===== config.mk =====
export PLATFORM = ihp-sg13g2
export DESIGN_NAME = mux_rr_arbiter_flat
export DESIGN_NICKNAME = d
export VERILOG_FILES = /design/src/rtl/mux_rr_arbiter_if.sv /design/src/rtl/mux_rr_arbiter.sv /design/src/flat_wrapper.sv
export SDC_FILE = /design/constraint.sdc
export NUM_CORES = 1
export LEC_CHECK = 0
export BUFFER_PORTS_ARGS = -buffer_cell sg13g2_buf_4
export CELL_PAD_IN_SITES_DETAIL_PLACEMENT = 0
export CELL_PAD_IN_SITES_GLOBAL_PLACEMENT = 1
export CORE_MARGIN = 25
export CORE_UTILIZATION = 47
export CTS_CLUSTER_SIZE = 8
export DETAILED_ROUTE_END_ITERATION = 6
export GPL_TIMING_DRIVEN = 0
export PLACE_DENSITY = 0.84
export SLEW_MARGIN = 15
export SYNTH_ARGS = -nofsm -noshare
export SYNTH_HDL_FRONTEND = slang
export SYNTH_SLANG_ARGS = --single-unit

===== constraint.sdc =====
create_clock -name Clk -period 2.6 [get_ports Clk]
set_input_delay 0.13 -clock Clk [delete_from_list [all_inputs] [get_ports Clk]]
set_output_delay 0.13 -clock Clk [all_outputs]
set_load 0.05 [all_outputs]

===== src/rtl/mux_rr_arbiter_if.sv =====
// Request/grant bundle between the four requesters and the mux-select arbiter.
interface mux_rr_arbiter_if;
  logic [3:0] Req;
  logic       Done;
  logic [1:0] Sel;
  logic [3:0] Grant;
  logic       Valid;
  logic       Timeout;

  modport master (
    output Req,
    output Done,
    input  Sel,
    input  Grant,
    input  Valid,
    input  Timeout
  );

  modport slave (
    input  Req,
    input  Done,
    output Sel,
    output Grant,
    output Valid,
    output Timeout
  );
endinterface


===== src/rtl/mux_rr_arbiter.sv =====
// Round-robin arbiter owning the 4:1 mux select; holds Sel for a whole grant and
// inserts a one-cycle dead gap between owners with a bounded hold time.
module mux_rr_arbiter #(
  parameter int unsigned HOLD_MAX = 4
) (
  input logic              Clk,
  input logic              Rst,
  mux_rr_arbiter_if.slave  bus
);

  typedef enum logic [0:0] {StIdle, StGrant} state_e;

  state_e     state_q, state_d;
  logic [1:0] ptr_q, ptr_d;
  logic [7:0] cnt_q, cnt_d;
  logic [1:0] owner_q, owner_d;
  logic [1:0] sel_q, sel_d;
  logic [3:0] grant_q, grant_d;
  logic       valid_q, valid_d;
  logic       timeout_q, timeout_d;

  logic [1:0] winner;
  logic [1:0] cand;
  logic       found;
  logic       at_limit;
  logic       release_now;

  // First requester after the last owner, scanning ptr+1 .. ptr+4.
  always_comb begin
    winner = ptr_q;
    cand   = '0;
    found  = 1'b0;
    for (int k = 1; k <= 4; k++) begin
      cand = ptr_q + 2'(k);
      if (!found && bus.Req[cand]) begin
        winner = cand;
        found  = 1'b1;
      end
    end
  end

  assign at_limit    = (cnt_q == 8'(HOLD_MAX - 1));
  assign release_now = bus.Done || !bus.Req[owner_q] || at_limit;

  always_comb begin
    state_d   = state_q;
    ptr_d     = ptr_q;
    cnt_d     = cnt_q;
    owner_d   = owner_q;
    sel_d     = sel_q;
    grant_d   = grant_q;
    valid_d   = valid_q;
    timeout_d = 1'b0;
    unique case (state_q)
      StIdle: begin
        if (|bus.Req) begin
          state_d = StGrant;
          owner_d = winner;
          sel_d   = winner;
          grant_d = 4'b0001 << winner;
          valid_d = 1'b1;
          cnt_d   = '0;
        end
      end
      StGrant: begin
        cnt_d = cnt_q + 8'd1;
        if (release_now) begin
          state_d   = StIdle;
          grant_d   = '0;
          valid_d   = 1'b0;
          ptr_d     = owner_q;
          // Flag only a pure hold-limit release, not a voluntary one.
          timeout_d = !bus.Done && bus.Req[owner_q];
        end
      end
      default: state_d = StIdle;
    endcase
  end

  always_ff @(posedge Clk) begin
    if (Rst) begin
      state_q   <= StIdle;
      ptr_q     <= 2'b11;
      cnt_q     <= '0;
      owner_q   <= '0;
      sel_q     <= '0;
      grant_q   <= '0;
      valid_q   <= 1'b0;
      timeout_q <= 1'b0;
    end else begin
      state_q   <= state_d;
      ptr_q     <= ptr_d;
      cnt_q     <= cnt_d;
      owner_q   <= owner_d;
      sel_q     <= sel_d;
      grant_q   <= grant_d;
      valid_q   <= valid_d;
      timeout_q <= timeout_d;
    end
  end

  assign bus.Sel     = sel_q;
  assign bus.Grant   = grant_q;
  assign bus.Valid   = valid_q;
  assign bus.Timeout = timeout_q;

endmodule


===== src/flat_wrapper.sv =====
// flat-port wrapper written by rule: the top's interface ports become plain ports
module mux_rr_arbiter_flat 
#(
  parameter int unsigned HOLD_MAX = 4
)
  (Clk, Rst, bus_Req, bus_Done, bus_Sel, bus_Grant, bus_Valid, bus_Timeout);
  mux_rr_arbiter_if bus_i ();
  input logic Clk;
  input logic Rst;
  input wire logic [$bits(bus_i.Req)-1:0] bus_Req;
  input wire logic [$bits(bus_i.Done)-1:0] bus_Done;
  output wire logic [$bits(bus_i.Sel)-1:0] bus_Sel;
  output wire logic [$bits(bus_i.Grant)-1:0] bus_Grant;
  output wire logic [$bits(bus_i.Valid)-1:0] bus_Valid;
  output wire logic [$bits(bus_i.Timeout)-1:0] bus_Timeout;
  assign bus_i.Req = bus_Req;
  assign bus_i.Done = bus_Done;
  assign bus_Sel = bus_i.Sel;
  assign bus_Grant = bus_i.Grant;
  assign bus_Valid = bus_i.Valid;
  assign bus_Timeout = bus_i.Timeout;
  mux_rr_arbiter #(.HOLD_MAX(HOLD_MAX)) u_core (.Clk(Clk), .Rst(Rst), .bus(bus_i));
endmodule

===== ihp-sg13g2_excerpts/config.mk =====
# Excerpt of ihp-sg13g2/config.mk
# A value set with ?= is a default, which the design's own settings replace.
export DONT_USE_CELLS += \
sg13g2_lgcp_1 \
sg13g2_sighold \
sg13g2_slgcp_1 \
sg13g2_dfrbp_2
export MIN_ROUTING_LAYER    ?= Metal2
export MAX_ROUTING_LAYER    ?= Metal5

===== ihp-sg13g2_excerpts/tech.lef =====
# Excerpt of ihp-sg13g2/lef/sg13g2_tech.lef
LAYER Metal1
  TYPE ROUTING ;
  DIRECTION HORIZONTAL ;
  PITCH 0.42 ;
  WIDTH 0.16 ;
END Metal1
LAYER Metal2
  TYPE ROUTING ;
  DIRECTION VERTICAL ;
  PITCH 0.48 ;
  WIDTH 0.20 ;
END Metal2
LAYER Metal3
  TYPE ROUTING ;
  DIRECTION HORIZONTAL ;
  PITCH 0.42 ;
  WIDTH 0.20 ;
END Metal3
LAYER Metal4
  TYPE ROUTING ;
  DIRECTION VERTICAL ;
  PITCH 0.48 ;
  WIDTH 0.20 ;
END Metal4
LAYER Metal5
  TYPE ROUTING ;
  DIRECTION HORIZONTAL ;
  PITCH 0.42 ;
  WIDTH 0.20 ;
END Metal5
# Excerpt of ihp-sg13g2/lef/sg13g2_stdcell.lef
SITE CoreSite
  CLASS CORE ;
  SIZE 0.48 BY 3.78 ;
END CoreSite

===== ihp-sg13g2_excerpts/setRC.tcl =====
# Excerpt of ihp-sg13g2/setRC.tcl
# kohm/um and pF/um, for estimates until the routed wires are extracted.
set_layer_rc -layer Metal2 -resistance 2.53519E-03 -capacitance 1.69121E-04
set_layer_rc -layer Metal3 -resistance 1.54329E-03 -capacitance 1.82832E-04
set_layer_rc -layer Metal4 -resistance 6.31424E-04 -capacitance 1.66454E-04
set_layer_rc -layer Metal5 -resistance 6.84051E-04 -capacitance 8.57431E-05
set_wire_rc -signal -resistance 2.07259E-03 -capacitance 1.73072E-04
set_wire_rc -clock -resistance 2.48603E-03 -capacitance 1.44812E-04

===== ihp-sg13g2_excerpts/cells.lib =====
/* Parts of the Liberty data used for synthesis and timing (excerpt, values as in the source). It
   holds, for a selection of cell families, the type with the most total area after synthesis of the
   first run. It also covers part of the worst setup path after layout of the first run. Some of
   that path's arcs have their delay table, with only the index points near the path's slews and
   loads. Of an arc's conditions, only those that set its delay on the path are kept. The other
   tables are samples, cut to their first index points. Other cells, attributes and tables are
   omitted. */
/* ihp-sg13g2/lib/sg13g2_stdcell_typ_1p20V_25C.lib */
library (sg13g2_stdcell_typ_1p20V_25C) {
  delay_model : table_lookup;
  capacitive_load_unit (1,pf);
  leakage_power_unit : "1pW";
  time_unit : "1ns";
  voltage_unit : "1V";
  input_threshold_pct_fall : 50;
  input_threshold_pct_rise : 50;
  nom_temperature : 25;
  nom_voltage : 1.2;
  output_threshold_pct_fall : 50;
  output_threshold_pct_rise : 50;
  slew_lower_threshold_pct_fall : 20;
  slew_lower_threshold_pct_rise : 20;
  slew_upper_threshold_pct_fall : 80;
  slew_upper_threshold_pct_rise : 80;
  operating_conditions (sg13g2_stdcell_typ_1p20V_25C) {
    process : 1;
    temperature : 25;
    voltage : 1.2;
  }
  power_lut_template (POWER_7x7ds1) {
    variable_1 : input_transition_time;
    variable_2 : total_output_net_capacitance;
  }
  lu_table_template (TIMING_DELAY_7x7ds1) {
    variable_1 : input_net_transition;
    variable_2 : total_output_net_capacitance;
  }
  power_lut_template (passive_POWER_7x1ds1) {
    variable_1 : input_transition_time;
  }
  cell (sg13g2_a21oi_1) {
    area : 9.072;
    cell_leakage_power : 114.477;
    pin (Y) {
      direction : "output";
      function : "!((A1*A2)+B1)";
      timing () {
        related_pin : "A1";
        timing_sense : negative_unate;
        timing_type : combinational;
        cell_rise (TIMING_DELAY_7x7ds1) {
          index_1 ("0.0186, 0.0966, 0.174");
          index_2 ("0.001, 0.0234");
          values ( \
            "0.0469102, 0.178703", \
            "0.0726478, 0.211162", \
            "0.0867366, 0.238452" \
          );
        }
      }
      internal_power () {
        related_pin : "B1";
        rise_power (POWER_7x7ds1) {
          index_1 ("0.0186, 0.0966");
          index_2 ("0.001, 0.0234");
          values ( \
            "0.00220478, 0.00264468", \
            "0.00214634, 0.00240001" \
          );
        }
      }
    }
    pin (A1) {
      direction : "input";
      capacitance : 0.00301392;
      rise_capacitance : 0.00298592;
      fall_capacitance : 0.00304192;
    }
    pin (A2) {
      direction : "input";
      capacitance : 0.00304949;
      rise_capacitance : 0.00309582;
      fall_capacitance : 0.00300316;
    }
    pin (B1) {
      direction : "input";
      capacitance : 0.00287829;
      rise_capacitance : 0.0029488;
      fall_capacitance : 0.00280779;
    }
  }
  cell (sg13g2_a22oi_1) {
    area : 10.8486;
    pin (Y) {
      direction : "output";
      function : "!((A1*A2)+(B1*B2))";
      timing () {
        related_pin : "A2";
        timing_sense : negative_unate;
        timing_type : combinational;
        when : "(A1 * B1)";
        cell_fall (TIMING_DELAY_7x7ds1) {
          index_1 ("0.0186, 0.0966");
          index_2 ("0.001, 0.0234, 0.039");
          values ( \
            "0.0483823, 0.143352, 0.207556", \
            "0.0785711, 0.180684, 0.24529" \
          );
        }
      }
    }
    pin (A1) {
      direction : "input";
      capacitance : 0.00310361;
      rise_capacitance : 0.00308057;
      fall_capacitance : 0.00312665;
    }
    pin (A2) {
      direction : "input";
      capacitance : 0.00309569;
      rise_capacitance : 0.00314706;
      fall_capacitance : 0.00304433;
    }
    pin (B1) {
      direction : "input";
      capacitance : 0.00303787;
      rise_capacitance : 0.00317505;
      fall_capacitance : 0.0029007;
    }
    pin (B2) {
      direction : "input";
      capacitance : 0.00301539;
      rise_capacitance : 0.00307879;
      fall_capacitance : 0.002952;
    }
  }
  cell (sg13g2_buf_1) {
    area : 7.2576;
    pin (X) {
      direction : "output";
      function : "A";
      timing () {
        related_pin : "A";
        timing_sense : positive_unate;
        timing_type : combinational;
        cell_rise (TIMING_DELAY_7x7ds1) {
          index_1 ("0.0186, 0.0966, 0.174");
          index_2 ("0.039, 0.0648, 0.108");
          values ( \
            "0.158891, 0.230819, 0.350969", \
            "0.192875, 0.26469, 0.385024", \
            "0.214343, 0.286279, 0.406452" \
          );
        }
      }
    }
    pin (A) {
      direction : "input";
      capacitance : 0.00226339;
      rise_capacitance : 0.00229273;
      fall_capacitance : 0.00223405;
    }
  }
  cell (sg13g2_dfrbpq_1) {
    area : 48.9888;
    cell_leakage_power : 510.516;
    pin (Q) {
      direction : "output";
      function : "IQ";
      timing () {
        related_pin : "CLK";
        timing_sense : non_unate;
        timing_type : rising_edge;
        cell_fall (TIMING_DELAY_7x7ds1) {
          index_1 ("0.0186, 0.0966");
          index_2 ("0.001, 0.0234, 0.039");
          values ( \
            "0.154285, 0.209118, 0.243731", \
            "0.191894, 0.246853, 0.281603" \
          );
        }
      }
    }
    pin (CLK) {
      direction : "input";
      capacitance : 0.00276968;
      rise_capacitance : 0.00296935;
      fall_capacitance : 0.00253673;
      internal_power () {
        rise_power (passive_POWER_7x1ds1) {
          index_1 ("0.0186, 0.0966");
          values ( \
            "0.0110468, 0.0106605" \
          );
        }
      }
    }
    pin (D) {
      direction : "input";
      capacitance : 0.00141962;
      rise_capacitance : 0.00140953;
      fall_capacitance : 0.00142972;
    }
    pin (RESET_B) {
      direction : "input";
      capacitance : 0.00508666;
      rise_capacitance : 0.00509659;
      fall_capacitance : 0.00507838;
    }
    ff (IQ,IQN) {
      clear : "RESET_B'";
      clocked_on : "CLK";
      next_state : "D";
    }
  }
  cell (sg13g2_mux2_1) {
    area : 18.144;
    cell_leakage_power : 246.339;
    pin (X) {
      direction : "output";
      function : "(!S*A0)+(S*A1)";
      timing () {
        related_pin : "S";
        timing_sense : negative_unate;
        timing_type : combinational;
        when : "(A0 * !A1)";
        cell_rise (TIMING_DELAY_7x7ds1) {
          index_1 ("0.0186, 0.0966");
          index_2 ("0.001, 0.0234, 0.039");
          values ( \
            "0.115562, 0.184804, 0.228487", \
            "0.148863, 0.218209, 0.261906" \
          );
        }
      }
    }
    pin (A0) {
      direction : "input";
      capacitance : 0.00278055;
      rise_capacitance : 0.00282301;
      fall_capacitance : 0.00273808;
    }
    pin (A1) {
      direction : "input";
      capacitance : 0.00288461;
      rise_capacitance : 0.0029269;
      fall_capacitance : 0.00284232;
    }
    pin (S) {
      direction : "input";
      capacitance : 0.00505031;
      rise_capacitance : 0.00509659;
      fall_capacitance : 0.00500403;
    }
  }
  cell (sg13g2_nand3_1) {
    area : 9.072;
    cell_leakage_power : 87.1848;
    pin (Y) {
      direction : "output";
      function : "!(A*B*C)";
      timing () {
        related_pin : "B";
        timing_sense : negative_unate;
        timing_type : combinational;
        cell_fall (TIMING_DELAY_7x7ds1) {
          index_1 ("0.0966, 0.174, 0.3294");
          index_2 ("0.001, 0.0234");
          values ( \
            "0.0793009, 0.223065", \
            "0.0964369, 0.254611", \
            "0.119542, 0.308527" \
          );
        }
      }
    }
    pin (A) {
      direction : "input";
      capacitance : 0.00287977;
      rise_capacitance : 0.00291574;
      fall_capacitance : 0.0028438;
    }
    pin (B) {
      direction : "input";
      capacitance : 0.00300949;
      rise_capacitance : 0.00311491;
      fall_capacitance : 0.00290407;
    }
    pin (C) {
      direction : "input";
      capacitance : 0.00297917;
      rise_capacitance : 0.00310025;
      fall_capacitance : 0.00285809;
    }
  }
  cell (sg13g2_nor2_1) {
    area : 7.2576;
    cell_leakage_power : 82.9235;
    pin (Y) {
      direction : "output";
      function : "!(A+B)";
    }
    pin (A) {
      direction : "input";
      capacitance : 0.00304068;
      rise_capacitance : 0.00301218;
      fall_capacitance : 0.00306918;
    }
    pin (B) {
      direction : "input";
      capacitance : 0.00291906;
      rise_capacitance : 0.00299277;
      fall_capacitance : 0.00284534;
    }
  }
  cell (sg13g2_o21ai_1) {
    area : 9.072;
    pin (Y) {
      direction : "output";
      function : "!((A1+A2)*B1)";
      timing () {
        related_pin : "A1";
        timing_sense : negative_unate;
        timing_type : combinational;
        cell_rise (TIMING_DELAY_7x7ds1) {
          index_1 ("0.0186, 0.0966");
          index_2 ("0.001, 0.0234");
          values ( \
            "0.0668415, 0.223627", \
            "0.0953483, 0.256032" \
          );
        }
      }
    }
    pin (A1) {
      direction : "input";
      capacitance : 0.00337155;
      rise_capacitance : 0.00346418;
      fall_capacitance : 0.00327892;
    }
    pin (A2) {
      direction : "input";
      capacitance : 0.0033406;
      rise_capacitance : 0.00352754;
      fall_capacitance : 0.00315366;
    }
    pin (B1) {
      direction : "input";
      capacitance : 0.00320963;
      rise_capacitance : 0.00329962;
      fall_capacitance : 0.00311964;
    }
  }
}

Yosys cells after proc, flatten, opt, wreduce, memory -nomap -nowiden

Cells that the tools add are included.
W data, S select, Z words.

Add/sub/neg operators: 4
$lt $le $gt $ge: 5
Eq/ne operators: 3
Shift operators: 1
Muxes and demuxes: 28
Bitwise logic cells: 2
Reduce and logical (&&, ||, !) cells: 16

Operators by type and width:

| cell                  | count |
|---|---|
| $pmux W8 S2           | 1 |
| $lt A2 B3 Y1 const B  | 5 |
| $mux W1               | 12 |
| $bmux W1 S2           | 5 |
| $add A8 B1 Y8 const B | 1 |
| $eq A8 B2 Y1 const B  | 1 |
| $mux W2               | 4 |
| $mux W4               | 2 |
| $mux W8               | 1 |
| $pmux W4 S2           | 1 |
| $reduce_and A2 Y1     | 3 |
| $logic_not A1 Y1      | 5 |
| $add A2 B2 Y2 const B | 2 |
| $logic_and A1 B1 Y1   | 4 |
| $pmux W1 S2           | 2 |
| $reduce_or A4 Y1      | 1 |
| $shl A1 B2 Y4 const A | 1 |
| $reduce_or A3 Y1      | 1 |
| $add A2 B1 Y2 const B | 1 |
| $logic_or A1 B1 Y1    | 2 |
| $ne A2 B1 Y1 const B  | 1 |
| $ne A2 B2 Y1 const B  | 1 |
| $not A1 Y1            | 2 |

Register bits after elaboration: 19

Longest topological paths before layout

Gate-level depths: netlist of the first run.

Depth in word-level cells: 16
Gate-level depth with buffers: 6
Depth with buffers taken out: 5

Least setup slack after synthesis of the first run

No wires, ideal clock.

Path kind: reg-to-reg
Start point: register u_core.owner_q[0]
End point: register u_core.grant_q[2] (netlist: u_core.bus.Grant[2])
Library setup time: 0.127 ns
Data arrival time: 0.963 ns
Required time: 2.473 ns
Setup slack: 1.510 ns
Stages on the path, launching flop included: 7
Buffers on the path: 1
Cells stage by stage: dfrbpq_1 > mux2_1 > a22oi_1 > o21ai_1 > buf_4 > nand3_1 > a21oi_1

Longest elaborated chain between the ends: 7

RTL lines:

| what                             | line                 | RTL |
|---|---|---|
| start: declaration               | mux_rr_arbiter.sv:16 | `logic [1:0] owner_q, owner_d;` |
| start signal: assignment         | mux_rr_arbiter.sv:94 | `owner_q <= owner_d;` |
| $bmux W1 S2                      | mux_rr_arbiter.sv:43 | `assign release_now = bus.Done \|\| !bus.Req[owner_q] \|\| at_limit;` |
| $mux W1 (not written as such)    | mux_rr_arbiter.sv:43 |  |
| $logic_not A1 Y1                 | mux_rr_arbiter.sv:43 |  |
| $logic_or A1 B1 Y1 (2 in series) | mux_rr_arbiter.sv:43 |  |
| $ne A2 B2 Y1 (no line)           | n/a                  |  |
| $reduce_and A2 Y1 (no line)      | n/a                  |  |
| end signal: assignment           | mux_rr_arbiter.sv:96 | `grant_q <= grant_d;` |
| end: declaration                 | mux_rr_arbiter.sv:18 | `logic [3:0] grant_q, grant_d;` |

Every way passes these cells. The select of a mux whose other input is x is not followed.
A chain may end at the register's enable or synchronous reset.

Worst setup path in the final report of the first run

Start point: register u_core.owner_q[0]
End point: register u_core.grant_q[0] (netlist: u_core.bus.Grant[0])

The elaborated chain is that of the path after synthesis.

Cells and area after synthesis of the first run, for the excerpt's cell types

Instances and area:

| cell type        | count | total area (sq um) |
|---|---|---|
| dfrbpq_1         | 19    | 930.8 |
| a21oi_1          | 12    | 108.9 |
| nor2_1           | 11    | 79.8 |
| mux2_1           | 4     | 72.6 |
| nand3_1          | 8     | 72.6 |
| o21ai_1          | 6     | 54.4 |
| buf_1            | 2     | 14.5 |
| a22oi_1          | 1     | 10.8 |
| other types (21) | 47    | 479.0 |
| all cells        | 110   | 1,823.4 |

Worst setup path after layout of the first run, arc by arc

Extracted parasitics: loads include the wires, and delays are computed at the effective capacitance, not at the whole load.

Path kind: reg-to-reg
Launch clock arrival: 0.1943 ns

Arcs:

| cell type | arc      | transitions  | input wire delay (ns) | input transition (ns) | fanout | load (pF) | cell delay (ns) |
|---|---|---|---|---|---|---|---|
| dfrbpq_1  | CLK -> Q | rise -> fall | 0.0000                | 0.0605                | 5      | 0.0272    | 0.2377 |
| mux2_1    | S -> X   | fall -> rise | 0.0003                | 0.0892                | 1      | 0.0037    | 0.1541 |
| a22oi_1   | A2 -> Y  | rise -> fall | 0.0000                | 0.0345                | 2      | 0.0122    | 0.1029 |
| o21ai_1   | A1 -> Y  | fall -> rise | 0.0002                | 0.0954                | 1      | 0.0050    | 0.1233 |
| buf_4     | A -> X   | rise -> rise | 0.0000                | 0.0881                | 3      | 0.0158    | 0.1202 |
| buf_1     | A -> X   | rise -> rise | 0.0001                | 0.0351                | 8      | 0.0419    | 0.1739 |
| nand3_1   | B -> Y   | rise -> fall | 0.0001                | 0.1755                | 1      | 0.0048    | 0.1239 |
| a21oi_1   | A1 -> Y  | fall -> rise | 0.0000                | 0.0806                | 1      | 0.0036    | 0.0835 |

Data arrival time: 1.3146 ns
Required time: 2.6671 ns
Setup slack: 1.3525 ns

==> results by group, run 1 <==
STA
  – Max-fanout violation count: 0
  – Fin. Hold Viols: 0
  – Final setup viols: 0
  – Tmin final: 1.25 ns
  – Relative slew slack: 89.9%
  – Tcrit/Tclk final: 48.0%
  – Setup ws final: 1.35 ns
  – Max-slew violations: 0
  – Clock skew: 0.00598 ns
  – Setup TNS Final: 0 ns
  – Max Fclk: 802 MHz
  – RSZ-0062 raised after global routing: false
  – Worst slew pin tran: 0.254 ns

Yosys
  – Mapped Area: 1820 um^2
  – Seq/Total Area, Yosys: 51.0%
  – Top FF cell, synth: dfrbpq_1
  – Mapped Cells: 110
  – Syn. warnings: 1
  – Top-count cell post-synth: dfrbpq_1
  – Area leader, netlist: dfrbpq_1
  – Synthesized flop and latch total: 19
  – Syn_area_per_cell: 16.6 um^2
  – Top cells by area, synth: dfrbpq_1, a21oi_1, nor2_1, mux2_1, nand3_1
  – Post-synth top cells: dfrbpq_1, a21oi_1, nor2_1, nand3_1, nor3_1
  – Synth cell types: 29
  – Yosys top cell area share: 51.0%

Placement
  – HPWL after DPL: 2590 um
  – Global placement routability congestion: 0.472
  – PortBufs: 14
  – Pre-CTS WS: 1.38 ns

Clocking
  – CTS tree: done
  – Clock slew at reported path FFs: 0.06 ns
  – CTS Hold Buffers Added: 0
  – Htree depth: 2
  – Clk Latency, worst-skew pair: 0.19 ns
  – Clock root buffer: buf_2
  – Total CTS buffers: 5
  – Postcts setup bufs: 0
  – Clock buffer depth: 2
  – Resized cells post-CTS: 0
  – Clock sinks: 19

Power
  – Total leakage power: 101 nW
  – Overall power: 630 uW
  – VDD IR max: 1.85 mV
  – Power per standard cell area: 281 nW/um^2

Setup path
  – Largest delay share family, worst path: compound AO/OA/AOI/OAI gates
  – Startpoint types: flip-flop
  – CP arrival: 1.31 ns
  – Worst Setup End Kind: flip-flop
  – Critical path class: flip-flop to flip-flop
  – Slowest CP cell: dfrbpq_1
  – Crit-path cells: mux2_1 -> a22oi_1 -> o21ai_1 -> buf_4 -> buf_1 -> nand3_1 -> a21oi_1
  – Buf/Inv on CP: 2
  – Critical Path RT: 2.67 ns
  – Crit path largest cell delay: 0.24 ns
  – CP Max Fanout: 8

Final layout
  – Area Overhead vs Synth: 23.1%
  – Antenna fix cells: 0
  – Layout Nets: 161
  – Layout cell share with drive strength beyond 1: 16.3%

Die
  – Boundary Pins: 15
  – Die area: 12,600 um^2
  – Well Taps: 0
  – Initial core utilization: 49.1%
  – Die H: 112 um
  – Die X: 112 um
  – Area of the core: 3720 um^2
  – Num rows: 16

Routing
  – Vias: 888
  – Routed WL: 3280 um
  – Remaining DRCs: 0
  – Iter 0 DRT Violations: 62
  – Pre-Repair DR Iteration Count: 4
  – Wire length per cell: 21.5 um
  – Vias per cell: 5.80
  – DRT antenna net count: 0

Job
  – Max Cap Violations: 0

GRT
  – Global-route wire length before repair: 5530 um
  – Total track usage: 4.02%
  – Vias in the first global route: 890
  – Largest net degree at the start of global routing: 9
  – Gr ovfl total: 0
  – Initial antenna violation count: 0

Run status
  – Outcome: completed

Worst hold path
  – Hold Path Class: primary input to flip-flop
## cells by family (layout without fill, tap and decap cells)
family	count (synthesis)	count (layout)	share of synthesized area [%]
AO/OA/AOI/OAI	20	20	10.2
flip-flops	19	19	51.0
AND/OR/NAND/NOR	60	60	31.3
other	1	19	0.398
multiplexers	4	4	3.98
buffers and inverters	6	31	2.99
## where the power goes
| part | switching (mW) | internal (mW) |
|---|---|---|
| Sequential | 0.0103 | 0.414 |
| Combinational | 0.0604 | 0.0423 |
| Clock | 0.0639 | 0.0394 |
## through the flow
step | instances | utilization, % | area, um^2 | hold WS, ns
6_report | 153 | 60.4 | 2240 | 0.141
5_1_grt | 153 | 60.4 | 2240 | 0.133
2_1_floorplan | 128 | - | 1950 | 0.247
3_3_place_gp | 142 | 58.1 | 2160 | 0.292
4_1_cts | 153 | 60.4 | 2240 | 0.132
3_5_place_dp | 147 | 59.0 | 2190 | 0.303
## state kept, by name, indices dropped and copies added (netlist names)
register and count:
u_core.bus.Timeout 1, u_core.ptr_q 2, u_core.cnt_q 8, u_core.bus.Grant 4, u_core.bus.Valid 1, u_core.state_q 1, u_core.owner_q 2
## worst paths after layout
| path | endpoint | slack, ns | start | cells after the start |
|---|---|---|---|---|
| worst max-delay path | u_core.bus.Grant[0] | 1.35 | u_core.owner_q[0] | 7 |
| worst min-delay path | u_core.ptr_q[1] | 0.14 | Rst | 3 |
| worst max register to register | u_core.bus.Grant[0] | 1.35 | u_core.owner_q[0] | 7 |
| worst min register to register | u_core.bus.Grant[2] | 0.32 | u_core.bus.Grant[2] | 2 |
## placed cells by master (no fill, tap or decap), drive strengths merged
master and count:
or2 2, and4 2, or4 1, buf 28, nand2 8, dfrbpq 19
inv 3, nor2b 6, nor2 12, mux2 4, or3 1, nor4 2
and3 1, nor3 8, o21ai 6, nand3b 4, and2 1, nand4 1
tiehi 19, a21o 1, a21oi 12, nand3 8, nand2b 3, a22oi 1
## area by class of cell
cell class	count	area (um^2)
timing repair buffer	19	240
inverter	2	10.9
tie	19	138
buffer	4	43.5
sequential	19	931
fill	214	1470
clock inverter	1	5.44
clock buffer	5	45.4
multi-input combinational	84	831
## routing by layer
layer,global-route usage [%],wire [um],up-vias
Metal5,0,0,-
Metal4,0,44,0
Metal3,5.98,1300,16
Metal2,10.7,1940,404
Metal1,-,-,468
## worst register-to-register path, stage delays in order (launching register included)
cell and delay [ns]:
dfrbpq_1 0.24, mux2_1 0.15, a22oi_1 0.10, o21ai_1 0.12
buf_4 0.12, buf_1 0.17, nand3_1 0.12, a21oi_1 0.08
No activity file was read; power rests on OpenSTA's default activity.
==> run 2, diff against run 1 <==
--- a/config.mk
+++ b/config.mk
@@ -9,11 +9,11 @@
 export CELL_PAD_IN_SITES_DETAIL_PLACEMENT = 0
 export CELL_PAD_IN_SITES_GLOBAL_PLACEMENT = 1
 export CORE_MARGIN = 25
-export CORE_UTILIZATION = 47
+export CORE_UTILIZATION = 45
 export CTS_CLUSTER_SIZE = 8
 export DETAILED_ROUTE_END_ITERATION = 6
 export GPL_TIMING_DRIVEN = 0
-export PLACE_DENSITY = 0.84
+export PLACE_DENSITY = 0.81
 export SLEW_MARGIN = 15
 export SYNTH_ARGS = -nofsm -noshare
 export SYNTH_HDL_FRONTEND = slang
==> constraint.sdc (replaced) <==
create_clock -name Clk -period 1.2 [get_ports Clk]
set_input_delay 0.06 -clock Clk [delete_from_list [all_inputs] [get_ports Clk]]
set_output_delay 0.06 -clock Clk [all_outputs]
set_load 0.05 [all_outputs]
==> results by group, run 2 (synthesis gave the netlist of run 1 again) <==
Clocking
  – CTS tree: done
  – Htree depth: 2
  – Clock buffer depth: 2
  – CTS Hold Buffers Added: 0
  – Clock sinks: 19
  – Total CTS buffers: 5
  – Clock root buffer: buf_2
  – Clk Latency, worst-skew pair: 0.20 ns
  – Clock slew at reported path FFs: 0.06 ns

Final layout
  – Layout Nets: 163
  – Most frequent cells in the layout: tiehi, buf_4, dfrbpq_1, a21oi_1, nor2_1
  – Most common cell after layout, fill and taps aside: tiehi
  – Area Overhead vs Synth: 25.2%
  – Max reg flops: 8
  – Reg with most FFs: u_core.cnt_q
  – Fillcell total: 216
  – Layout cell share with drive strength beyond 1: 19.4%
  – Antenna fix cells: 0

STA
  – Fin. Hold Viols: 0
  – Max-slew violations: 0
  – Max-fanout violation count: 0
  – RSZ-0062 raised after global routing: false
  – Clock skew: 0.00542 ns
  – Max Fclk: 900 MHz
  – Final setup viols: 0
  – Tcrit/Tclk final: 92.5%
  – Tmin final: 1.11 ns
  – Setup ws final: 0.0894 ns
  – Relative slew slack: 89.5%
  – Worst slew pin tran: 0.264 ns
  – Fin Hold WS: 0.0645 ns

Setup path
  – WP depth: 6
  – Worst Setup End Kind: flip-flop
  – Startpoint types: flip-flop
  – R2r worst-path depth: 6
  – Reg2reg end: u_core.cnt_q[7]
  – Crit path largest cell delay: 0.24 ns
  – CP Max Fanout: 8
  – Crit path to: u_core.cnt_q[7]
  – Critical path class: flip-flop to flip-flop
  – Crit-path cells: buf_2 -> and4_2 -> and4_1 -> nand2_2 -> mux2_1 -> nor2_2
  – Flop2flop setup slack: 0.09 ns
  – Buf/Inv on CP: 1
  – FF-to-FF Start: u_core.state_q
  – CP arrival: 1.19 ns
  – Critical Path RT: 1.28 ns
  – Largest delay share family, worst path: simple AND/OR/NAND/NOR gates
  – CP startpoint: u_core.state_q
  – Slowest CP cell: and4_2

Power
  – Switching share of power: 21.5%
  – Sequential share of power: 66.8%
  – Power per standard cell area: 604 nW/um^2
  – Total leakage power: 104 nW
  – Clock power share: 16.5%
  – VDD IR max: 4.70 mV
  – Logic pwr share: 16.7%
  – Net Switching: 296 uW
  – Internal: 1.08 mW

GRT
  – Gr ovfl total: 0
  – Initial antenna violation count: 0
  – Largest net degree at the start of global routing: 9
  – Total track usage: 3.84%
  – Global-route wire length before repair: 5310 um
  – Vias in the first global route: 872

Placement
  – Pre-CTS WS: -0.0456 ns
  – PortBufs: 14
  – Global placement routability congestion: 0.469
  – HPWL after DPL: 2570 um

Die
  – Boundary Pins: 15
  – Initial core utilization: 47.9%
  – Well Taps: 0
  – Die H: 114 um
  – Area of the core: 3800 um^2
  – Num rows: 16
  – Die X: 114 um
  – Die area: 12,900 um^2

Routing
  – Pre-Repair DR Iteration Count: 5
  – Vias: 880
  – DRT antenna net count: 0
  – Vias per cell: 5.68
  – WL Metal4: 16 um
  – Remaining DRCs: 0
  – Routed WL: 3300 um
  – Iter 0 DRT Violations: 42
  – Wire length per cell: 21.3 um
  – DRT Metal2 WL: 1860 um
  – WL Metal3: 1420 um

Worst hold path
  – Hold Path Class: primary input to flip-flop

Job
  – Max Cap Violations: 0

Run status
  – Outcome: completed
[run 2: worst reg2reg max path: stages, from the launching register on]
cell	delay [ns]
dfrbpq_1	0.19
buf_2	0.11
and4_2	0.24
and4_1	0.21
nand2_2	0.06
mux2_1	0.13
nor2_2	0.05
[run 2: metal layers]
layer | track usage, % | share of wire (%)
Metal2 | 10.3 | 56
Metal3 | 5.65 | 43
Metal4 | 0 | 0.48
Metal5 | 0 | 0.36
[run 2: power groups by stage]
stage                     sequential, mW  combinational [mW]  clock, mW
final                              0.921               0.230      0.228
after global routing               0.923               0.252      0.263
after CTS                          0.919               0.225      0.234
after detailed placement           0.934               0.223          0
after global placement             0.937               0.208          0
after floorplan                    0.972               0.101          0
[run 2: worst min path at each step]
| stage | slack, ns | from | endpoint | cells after the start |
|---|---|---|---|---|
| floorplan | 0.18 | Rst | u_core.ptr_q[1] | 2 |
| global placement | 0.26 | Rst | u_core.ptr_q[1] | 3 |
| detailed placement | 0.27 | Rst | u_core.ptr_q[1] | 3 |
| CTS | 0.06 | Rst | u_core.ptr_q[1] | 3 |
| global route | 0.05 | Rst | u_core.ptr_q[1] | 3 |
| finish | 0.06 | Rst | u_core.ptr_q[1] | 3 |
[run 2: metrics by stage]
stage | instance area, um^2 | total power, mW | util, % | setup TNS, ns | cells
2_1_floorplan | 1950 | 1.07 | - | 0 | 128
5_1_grt | 2280 | 1.44 | 60.0 | 0 | 155
4_1_cts | 2250 | 1.38 | 59.1 | 0 | 153
3_5_place_dp | 2190 | 1.16 | 57.7 | -0.112 | 147
3_3_place_gp | 2160 | 1.14 | 56.7 | 0 | 142
6_report | 2280 | 1.38 | 60.0 | 0 | 155
[run 2: area by class of cell]
cell class / count / area (um^2) / area share [%]
Buffer: 4 / 43.5 / 1.91
Clock buffer: 5 / 45.4 / 1.99
Clock inverter: 1 / 5.44 / 0.238
Inverter: 2 / 10.9 / 0.477
Multi-Input combinational cell: 84 / 842 / 36.9
Sequential cell: 19 / 934 / 40.9
Tie cell: 19 / 138 / 6.04
Timing Repair Buffer: 21 / 263 / 11.5
[run 2: repair_timing]
action                     CTS  global route
setup endpoints to repair    6             8
gates resized for setup      1             5
setup buffers                0             2
pin swaps                    0             1
==> run 3, diff against run 2 <==
--- a/config.mk
+++ b/config.mk
@@ -5,14 +5,17 @@
 export SDC_FILE = /design/constraint.sdc
 export NUM_CORES = 1
 export LEC_CHECK = 0
+export ABC_AREA = 1
 export BUFFER_PORTS_ARGS = -buffer_cell sg13g2_buf_4
 export CELL_PAD_IN_SITES_DETAIL_PLACEMENT = 0
 export CELL_PAD_IN_SITES_GLOBAL_PLACEMENT = 1
+export CORE_ASPECT_RATIO = 1.25
 export CORE_MARGIN = 25
-export CORE_UTILIZATION = 45
+export CORE_UTILIZATION = 44
 export CTS_CLUSTER_SIZE = 8
 export DETAILED_ROUTE_END_ITERATION = 6
 export GPL_TIMING_DRIVEN = 0
+export MAX_ROUTING_LAYER = Metal4
 export PLACE_DENSITY = 0.81
 export SLEW_MARGIN = 15
 export SYNTH_ARGS = -nofsm -noshare
==> results by group, run 3 <==
Clocking
  – Htree depth: 2
  – CTS tree: done
  – Clk Latency, worst-skew pair: 0.19 ns
  – Clock buffer depth: 2
  – Total CTS buffers: 5
  – Clock sinks: 19
  – Clock root buffer: buf_4
  – CTS Hold Buffers Added: 0
  – Clock slew at reported path FFs: 0.04 ns

Setup path
  – FF-to-FF Start: u_core.ptr_q[0]
  – Buf/Inv on CP: 2
  – Slowest CP cell: dfrbpq_2
  – Flop2flop setup slack: -0.03 ns
  – Largest delay share family, worst path: simple AND/OR/NAND/NOR gates
  – R2r worst-path depth: 10
  – CP arrival: 1.30 ns
  – Crit path to: u_core.bus.Grant[0]
  – Crit path largest cell delay: 0.21 ns
  – Crit-path cells: buf_16 -> buf_16 -> xnor2_1 -> nor2_2 -> nor2_2 -> nand3_1 -> nand2b_2 -> a21oi_2 -> nand2_2 -> a21oi_2
  – Critical path class: flip-flop to flip-flop
  – CP startpoint: u_core.ptr_q[0]
  – WP depth: 10
  – Reg2reg end: u_core.bus.Grant[0]
  – CP Max Fanout: 8
  – Critical Path RT: 1.27 ns
  – Startpoint types: flip-flop
  – Worst Setup End Kind: flip-flop

Placement
  – Pre-CTS WS: -0.218 ns
  – Placed cells: 192
  – HPWL after DPL: 3120 um
  – Global placement routability congestion: 0.629
  – PortBufs: 14

Yosys
  – Compound-Gate Fraction of Synth Area: 14.1%
  – Post-synth top cells: nand2_1, inv_1, nor2_1, dfrbpq_1, a21oi_1
  – Mapped Cells: 157
  – Mapped Area: 2120 um^2
  – Simple-Gate Fraction of Synth Area: 31.6%
  – Mux cell area share after synthesis: 0%
  – Yosys top cell area share: 43.9%
  – Syn_area_per_cell: 13.5 um^2
  – Syn. warnings: 1
  – Top-count cell post-synth: nand2_1
  – Area leader, netlist: dfrbpq_1
  – Post-synthesis xor/xnor area fraction: 1.37%
  – Largest family of logic cells by synthesized area: simple AND/OR/NAND/NOR gates
  – Synth cell types: 26
  – Synthesized flop and latch total: 19
  – Seq/Total Area, Yosys: 43.9%
  – Top cells by area, synth: dfrbpq_1, nand2_1, nor2_1, a21oi_1, inv_1
  – Top FF cell, synth: dfrbpq_1

STA
  – Fin. Hold Viols: 0
  – RSZ-0062 raised after global routing: true
  – Max-fanout violation count: 0
  – Max-slew violations: 0
  – Relative slew slack: 92.0%
  – Setup ws final: -0.0291 ns
  – Clock skew: 0.00179 ns
  – Tcrit/Tclk final: 102%
  – Final setup viols: 4
  – Tmin final: 1.23 ns
  – Setup TNS Final: -0.0947 ns
  – Worst slew pin tran: 0.201 ns
  – Max Fclk: 814 MHz

Power
  – Overall power: 1.87 mW
  – Sequential share of power: 52.1%
  – Clock power share: 16.0%
  – Switching share of power: 28.6%
  – Total leakage power: 130 nW
  – Internal: 1.34 mW
  – Logic pwr share: 31.9%
  – Power per standard cell area: 681 nW/um^2
  – VDD IR max: 8.21 mV
  – Net Switching: 535 uW

GRT
  – Initial antenna violation count: 0
  – Total track usage: 6.01%
  – Global-route wire length before repair: 6630 um
  – Largest net degree at the start of global routing: 9
  – Vias in the first global route: 1,129
  – Gr ovfl total: 0

Die
  – Initial core utilization: 45.6%
  – Die area: 14,300 um^2
  – Num rows: 20
  – Well Taps: 0
  – Area of the core: 4640 um^2
  – Boundary Pins: 15
  – Die X: 112 um
  – Die H: 128 um

Final layout
  – Most frequent cells in the layout: nand2_1, inv_1, buf_4, tiehi, dfrbpq_1
  – Reg with most FFs: u_core.cnt_q
  – Antenna fix cells: 0
  – Fin cells: 206
  – Max reg flops: 8
  – Layout cell share with drive strength beyond 1: 32.0%
  – Layout Nets: 214
  – Most common cell after layout, fill and taps aside: nand2_1
  – Area Overhead vs Synth: 29.7%

Routing
  – Wire length per cell: 19.6 um
  – Vias per cell: 5.36
  – Vias: 1,104
  – DRT antenna net count: 0
  – Remaining DRCs: 0
  – Routed WL: 4030 um
  – Pre-Repair DR Iteration Count: 4
  – Iter 0 DRT Violations: 65

Job
  – Max Cap Violations: 0

Run status
  – Failing checks: negative setup slack
  – Outcome: finished, violations left

Worst hold path
  – Hold Path Class: primary input to flip-flop
run 3: cells by family after synthesis:
group                  count (synthesis)
flip-flops                            19
AND/OR/NAND/NOR                       80
AO/OA/AOI/OAI                         30
other                                  1
XOR/XNOR                               2
buffers and inverters                 25
run 3: layout make-up:
class	count	area [um^2]
plain buffers	3	61.7
multi-input cells	112	1080
clock buffers	5	72.6
flip-flops and latches	19	938
repair buffers	25	325
fillers	279	1900
inverters	22	125
tie cells	19	138
clock inverters	1	5.44
run 3: routing by layer:
layer   wire length (um)  track usage, %
Metal2              2370            12.1
Metal4               161           0.101
Metal5                 0               -
Metal3              1500            5.86
run 3: worst min-delay path by stage:
stage	startpoint	end	slack, ns	cells after the start
2_1_floorplan	bus_Done	u_core.bus.Timeout	0.19	2
6_report	bus_Done	u_core.bus.Timeout	0.07	3
3_3_place_gp	bus_Done	u_core.bus.Timeout	0.27	3
3_5_place_dp	bus_Done	u_core.bus.Timeout	0.27	3
4_1_cts	bus_Done	u_core.bus.Timeout	0.07	3
5_1_grt	bus_Done	u_core.bus.Timeout	0.07	3
run 3: power by group through the flow:
stage | clock, mW | sequential [mW] | combinational [mW]
finish | 0.299 | 0.975 | 0.598
global route | 0.337 | 0.981 | 0.654
CTS | 0.312 | 0.972 | 0.547
detailed placement | 0 | 0.980 | 0.483
global placement | 0 | 0.979 | 0.472
floorplan | 0 | 1.04 | 0.281
run 3: timing repair:
action	4_1_cts	5_1_grt
hold endpoints to repair	0	0
pin swaps	7	7
setup endpoints to repair	6	14
setup buffers	6	2
resized for setup	11	23
run 3: metrics by stage:
step                      util, %  instance area (um^2)  hold slack [ns]
after CTS                    57.2                  2660           0.0674
after detailed placement     53.3                  2470            0.274
final                        59.2                  2750           0.0716
after global routing         59.2                  2750           0.0691
after global placement       52.8                  2450            0.271
after floorplan                 -                  2250            0.189
run 3: worst reg2reg max path: stages (launching register included):
cell      delay [ns]
dfrbpq_2        0.21
buf_16          0.08
buf_16          0.07
xnor2_1         0.10
nor2_2          0.07
nor2_2          0.09
nand3_1         0.11
nand2b_2        0.14
a21oi_2         0.10
nand2_2         0.06
a21oi_2         0.06
